<file path="src/rtl/packet_rr_arbiter_pkg.sv">
// Shared router arbitration types and helpers.
// Used by the switch/VC arbiters and the VC allocator.
package packet_rr_arbiter_pkg;

    typedef enum logic {
        ARB_UNLOCKED = 1'b0,
        ARB_LOCKED   = 1'b1
    } arb_state_t;

    // A single requester still needs a 1-bit index.
    function automatic int idx_bits(input int n);
        return (n > 1) ? $clog2(n) : 1;
    endfunction

    function automatic int unsigned rr_next(
        input int unsigned idx,
        input int unsigned n
    );
        return (idx + 1 >= n) ? 0 : idx + 1;
    endfunction

endpackage

</file>
<file path="src/rtl/packet_rr_arbiter_if.sv">
// Request/grant bundle between requesters and the arbiter.
// master = requester side, slave = arbiter side.
interface packet_rr_arbiter_if
    import packet_rr_arbiter_pkg::*;
#(
    parameter int NUM_REQS = 4,
    parameter int IDX_BITS = idx_bits(NUM_REQS)
);
    logic [NUM_REQS-1:0] req_valid;
    logic [NUM_REQS-1:0] req_tail;
    logic                out_ready;
    logic [NUM_REQS-1:0] grant;
    logic                grant_valid;
    logic [IDX_BITS-1:0] grant_index;
    logic                locked;
    logic [IDX_BITS-1:0] owner;

    modport master (
        output req_valid, req_tail, out_ready,
        input  grant, grant_valid, grant_index, locked, owner
    );

    modport slave (
        input  req_valid, req_tail, out_ready,
        output grant, grant_valid, grant_index, locked, owner
    );
endinterface

</file>
<file path="src/rtl/packet_rr_arbiter_priority_encoder.sv">
// Lowest-set-bit priority encoder; yields 0 for an all-zero input.
// Feeds grant_index from the one-hot grant.
module priority_encoder
    import packet_rr_arbiter_pkg::*;
#(
    parameter int NUM_INPUTS = 4,
    parameter int IDX_BITS   = idx_bits(NUM_INPUTS)
) (
    input  logic [NUM_INPUTS-1:0] req,
    output logic [IDX_BITS-1:0]   idx
);
    always_comb begin
        idx = '0;
        for (int i = NUM_INPUTS - 1; i >= 0; i--) begin
            if (req[i]) idx = IDX_BITS'(i);
        end
    end
endmodule

</file>
<file path="src/rtl/packet_rr_arbiter.sv">
// Round-robin arbiter that locks onto a requester from head to tail flit.
// Drives the crossbar select and output-VC muxes via grant_index.
module packet_rr_arbiter
    import packet_rr_arbiter_pkg::*;
#(
    parameter int NUM_REQS = 4,
    parameter int IDX_BITS = idx_bits(NUM_REQS)
) (
    input logic                clk,
    input logic                reset,
    packet_rr_arbiter_if.slave bus
);
    arb_state_t          state;
    logic [IDX_BITS-1:0] ptr;
    logic [IDX_BITS-1:0] owner_q;
    logic [NUM_REQS-1:0] rot;
    logic [NUM_REQS-1:0] rr_grant;
    logic [NUM_REQS-1:0] grant_c;
    logic [IDX_BITS-1:0] win_idx;
    logic                found;
    logic                xfer;
    logic                tail;

    function automatic logic [IDX_BITS-1:0] wrap(input int v);
        return IDX_BITS'((v >= NUM_REQS) ? v - NUM_REQS : v);
    endfunction

    // Rotate right by ptr, pick first set bit, rotate the pick back.
    always_comb begin
        rot      = '0;
        rr_grant = '0;
        found    = 1'b0;
        for (int i = 0; i < NUM_REQS; i++) begin
            rot[i] = bus.req_valid[wrap(i + int'(ptr))];
        end
        for (int i = 0; i < NUM_REQS; i++) begin
            if (rot[i] && !found) begin
                found = 1'b1;
                rr_grant[wrap(i + int'(ptr))] = 1'b1;
            end
        end
    end

    always_comb begin
        grant_c = '0;
        if (reset) begin
            grant_c = '0;
        end else if (state == ARB_LOCKED) begin
            grant_c[owner_q] = bus.req_valid[owner_q];
        end else begin
            grant_c = rr_grant;
        end
    end

    priority_encoder #(
        .NUM_INPUTS (NUM_REQS),
        .IDX_BITS   (IDX_BITS)
    ) u_penc (
        .req (grant_c),
        .idx (win_idx)
    );

    assign xfer = (|grant_c) && bus.out_ready;
    assign tail = |(grant_c & bus.req_tail);

    always_ff @(posedge clk) begin
        if (reset) begin
            state   <= ARB_UNLOCKED;
            ptr     <= '0;
            owner_q <= '0;
        end else if (xfer) begin
            unique case (state)
                ARB_UNLOCKED: begin
                    if (tail) begin
                        ptr <= IDX_BITS'(rr_next(32'(win_idx),
                                                 32'(NUM_REQS)));
                    end else begin
                        state   <= ARB_LOCKED;
                        owner_q <= win_idx;
                    end
                end
                ARB_LOCKED: begin
                    if (tail) begin
                        state <= ARB_UNLOCKED;
                        ptr   <= IDX_BITS'(rr_next(32'(owner_q),
                                                   32'(NUM_REQS)));
                    end
                end
                default: state <= ARB_UNLOCKED;
            endcase
        end
    end

    assign bus.grant       = grant_c;
    assign bus.grant_valid = |grant_c;
    assign bus.grant_index = win_idx;
    assign bus.locked      = (state == ARB_LOCKED);
    assign bus.owner       = owner_q;
endmodule
</file>
<file path="src/flat_wrapper.sv">
// flat-port wrapper written by rule: the top's interface ports become plain ports
module packet_rr_arbiter_flat import packet_rr_arbiter_pkg::*;
#(
    parameter int NUM_REQS = 4,
    parameter int IDX_BITS = idx_bits(NUM_REQS)
)
  (clk, reset, bus_req_valid, bus_req_tail, bus_out_ready, bus_grant, bus_grant_valid, bus_grant_index, bus_locked, bus_owner);
  packet_rr_arbiter_if #(.NUM_REQS(NUM_REQS), .IDX_BITS(IDX_BITS)) bus_i ();
  input logic clk;
  input logic reset;
  input wire logic [$bits(bus_i.req_valid)-1:0] bus_req_valid;
  input wire logic [$bits(bus_i.req_tail)-1:0] bus_req_tail;
  input wire logic [$bits(bus_i.out_ready)-1:0] bus_out_ready;
  output wire logic [$bits(bus_i.grant)-1:0] bus_grant;
  output wire logic [$bits(bus_i.grant_valid)-1:0] bus_grant_valid;
  output wire logic [$bits(bus_i.grant_index)-1:0] bus_grant_index;
  output wire logic [$bits(bus_i.locked)-1:0] bus_locked;
  output wire logic [$bits(bus_i.owner)-1:0] bus_owner;
  assign bus_i.req_valid = bus_req_valid;
  assign bus_i.req_tail = bus_req_tail;
  assign bus_i.out_ready = bus_out_ready;
  assign bus_grant = bus_i.grant;
  assign bus_grant_valid = bus_i.grant_valid;
  assign bus_grant_index = bus_i.grant_index;
  assign bus_locked = bus_i.locked;
  assign bus_owner = bus_i.owner;
  packet_rr_arbiter #(.NUM_REQS(NUM_REQS), .IDX_BITS(IDX_BITS)) u_core (.clk(clk), .reset(reset), .bus(bus_i));
endmodule
</file>
<file path="config.mk">
export PLATFORM = asap7
export DESIGN_NAME = packet_rr_arbiter_flat
export DESIGN_NICKNAME = d
export VERILOG_FILES = /design/src/rtl/packet_rr_arbiter_pkg.sv /design/src/rtl/packet_rr_arbiter_if.sv /design/src/rtl/packet_rr_arbiter_priority_encoder.sv /design/src/rtl/packet_rr_arbiter.sv /design/src/flat_wrapper.sv
export SDC_FILE = /design/constraint.sdc
export NUM_CORES = 1
export LEC_CHECK = 0
export ABC_AREA = 1
export BUFFER_PORTS_ARGS = -buffer_cell BUFx2_ASAP7_75t_R
export CAP_MARGIN = 20
export CORE_MARGIN = 3
export CORE_UTILIZATION = 30
export CORNER = WC
export CTS_CLUSTER_SIZE = 20
export DETAILED_ROUTE_END_ITERATION = 8
export PLACE_DENSITY = 0.52
export SLEW_MARGIN = 15
export SYNTH_ARGS = -nofsm -noshare
export SYNTH_HDL_FRONTEND = slang
export SYNTH_HIERARCHICAL = 1
export SYNTH_MINIMUM_KEEP_SIZE = 0
export SYNTH_SLANG_ARGS = --single-unit
</file>
<file path="constraint.sdc">
# times in ps, capacitances in fF
create_clock -name clk -period 560 [get_ports clk]
set_input_delay 28 -clock clk [delete_from_list [all_inputs] [get_ports clk]]
set_output_delay 28 -clock clk [all_outputs]
set_load 2 [all_outputs]
</file>
==> results.json <==
{
  "max_stage_delay_ps": 86,
  "drc_errors": 0,
  "skew_ps": 2.408,
  "critPathLaunchType": "register",
  "end_kind": "register",
  "nets": 260,
  "clkPwrFrac": 0.067,
  "hold_viol_final": 0,
  "rr_startpoint": "u_core/ptr[0]",
  "syn-num-nets": 189,
  "io_pins": 21,
  "die_h_um": 13.77,
  "root_buffer": "BUFx2",
  "cap_violations": 0,
  "clk_latency_ps": 52,
  "wl_per_cell_um": 1.354,
  "antenna_left": 0,
  "synth_top_area_cell": "OAI21x1",
  "fin_crit_sh": 1.033,
  "synth_cells": 178,
  "netlist_area_um2": 18.12,
  "instances_no_fill": 302,
  "whs_path_depth": 2,
  "cp_data_required_time_ps": 590,
  "port_buffers": 20,
  "dp.cells": 288,
  "layout_commonest_cell": "BUFx2",
  "critical_path_class": "register to register",
  "grt_pass1_vias": 1498,
  "reg2reg_depth": 15,
  "die_area_um2": 189.7,
  "hold_ws_ps": 12.07,
  "drive_gt1_frac": 0.4556,
  "grt_use_total": 0.02743,
  "pwr-share-comb": 0.848,
  "seqPwrFrac": 0.085,
  "ys_seq_elements": 5,
  "slew_headroom": 0.7127,
  "grt_max_degree": 9,
  "layout_common_cells": "57 x BUFx2, 27 x INVx1, 23 x OAI21x1",
  "cts_num_sinks": 5,
  "hold_end": "u_core/bus.owner[1]",
  "slowest_stage": "DFFHQNx1",
  "place_ws_ps": -17.30,
  "clkSlewWorstSetupHoldPaths_ps": 19,
  "leakage_nw": 333.4,
  "fp.dieW_um": 13.77,
  "drtIter0Drc": 3,
  "ctsHoldBuffers": 0,
  "row_count": 27,
  "tritoncts": "built",
  "peakVddDrop_v": 0.0007949,
  "yosysWarnings": 34,
  "grt_pass1_wl_um": 697,
  "ff2ff_setup_slack_ps": -19,
  "path_depth": 15,
  "arrival_ps": 609,
  "fp.coreArea_um2": 56.29,
  "start_util": 0.3219,
  "num_vias": 1580,
  "rsz0062_at_grt": "true",
  "min_path_type": "input port to register",
  "fmax_mhz": 1728,
  "fin_crit_ps": 578.5,
  "status": "finished, violations left",
  "p_per_area_nw_per_um2": 5199,
  "worst-path-buf-inv": 2,
  "clockBufferDepth": 2,
  "multiInputGateArea_um2": 14.62,
  "finalSetupViolations": 5,
  "synth_cell_types": 26,
  "violations": "setup timing",
  "overflow": 0,
  "max_slew.worst_pin.slew_ps": 91.93,
  "crit_family": "simple AND/OR/NAND/NOR gates",
  "cp_common_cell": "AOI21x1",
  "power_switching_w": 0.00006525,
  "internal-power_w": 0.00006782,
  "place_hpwl_um": 375.8,
  "cts.htree.levels": 1,
  "yosys-top-cells-area": "OAI21x1 15%, NOR2x1 13%, AOI21x1 12%",
  "place.gp.congestion": 0.5175,
  "via_per_inst": 5.232,
  "first_pass_iters": 4,
  "yosysSeqAreaShare": 0.08045,
  "antennaDiodeCount": 0,
  "swShare": 0.4891,
  "cts_inserted_buffers": 3,
  "cp_cell_sequence": "BUFx6f, XOR2x2, OAI21x1, NAND2x2, NOR2x2, NAND2x2, INVx2, AOI21x1, AOI21x1, OR2x2, NOR2x2, XNOR2x2, OAI21x1, NAND3x1, AOI21x1",
  "synth_top_area_share": 0.1480,
  "final-seq-area_um2": 1.458,
  "slew_violations": 0,
  "synth_area_per_cell_um2": 0.1018,
  "hp-start": "reset",
  "crit_fanout": 8,
  "fin_ws_ps": -18.55,
  "fill_cells": 321,
  "syn_to_final_growth_pct": 41.59,
  "drt_wl_total_um": 409,
  "r2r_end": "u_core/ptr[1]"
}
[metrics by stage]
step                area (um2)    util   power (W)  TNS [ps]
CTS                      25.14  0.4465   0.0001303    -85.04
global placement         23.90  0.4245   0.0001148    -53.08
finish                   25.66  0.4558   0.0001334    -66.44
floorplan                18.31       -  0.00008729    -67.31
detailed placement       23.90  0.4245   0.0001146    -63.30
global route             25.66  0.4558   0.0001412    -283.5
[Yosys cell counts]
library cell	n
AND3x1	2
INVx1	32
INVx3	1
BUFx4f	1
AO21x1	9
XOR2x2	1
BUFx2	2
NAND2x1	20
NAND3x1	6
NOR2x1	26
XNOR2x2	2
AND2x2	5
OAI21x1	23
INVx2	4
OR2x2	1
BUFx12f	2
NAND2x2	4
OR3x1	1
AOI21x1	19
OAI22x1	1
OA21x2	2
AND3x2	1
NOR2x2	5
DFFHQNx1	5
NOR3x1	2
AND2x4	1
[power by group through the flow]
| stage | sequential, W | combinational, W | clock, W |
|---|---|---|---|
| after floorplan | 0.0000112 | 0.0000761 | 0 |
| after global placement | 0.0000115 | 0.000103 | 0 |
| after detailed placement | 0.0000116 | 0.000103 | 0 |
| after CTS | 0.0000114 | 0.000110 | 0.00000917 |
| after global routing | 0.0000114 | 0.000120 | 0.00000998 |
| final | 0.0000114 | 0.000113 | 0.00000897 |
[kinds of logic (layout without fill, tap and decap cells)]
logic type / Yosys count / after routing / synth area share
xor+xnor: 3 / 3 / 0.02655
simple gates: 74 / 74 / 0.4224
compound gates: 54 / 54 / 0.3331
buf+inv: 42 / 112 / 0.1376
flops: 5 / 5 / 0.08045
[worst max-delay path by stage]
stage	startpoint	slack, ps	endpoint
after floorplan	u_core/ptr[0]	-51	u_core/ptr[1]
after global placement	u_core/ptr[0]	-18	u_core/ptr[0]
after detailed placement	u_core/ptr[0]	-17	u_core/ptr[0]
after CTS	u_core/ptr[0]	-26	bus_grant_valid
after global routing	u_core/ptr[0]	-44	u_core/ptr[1]
final	u_core/ptr[0]	-19	u_core/ptr[1]
[what timing repair did]
item                       in CTS  in global routing
pin swaps                      20                 19
gates cloned                    1                  0
setup buffers                   5                  4
setup endpoints to repair       7                 10
gates resized for setup        16                 11
[layout make-up]
class | instances | share of cell area
inverters | 37 | 0.07045
well taps | 54 | 0.06136
flip-flops and latches | 5 | 0.05682
multi-input cells | 131 | 0.5699
repair buffers | 71 | 0.2301
clock buffers | 4 | 0.01136
[routing by layer]
metal | routed length (um) | part of all wire | GRT usage
M7 | 0 | 0 | 0
M6 | 0 | 0 | 0
M5 | 24 | 0.059 | 0.01041
M4 | 32 | 0.078 | 0.01128
M3 | 185 | 0.45 | 0.05119
M2 | 167 | 0.41 | 0.06018
[flip-flops by register name, indices dropped and copies added, names as in the netlist]
name and cells:
u_core/ptr 2, u_core/bus.locked 1, u_core/bus.owner 2
No activity file was read; power rests on OpenSTA's default activity.
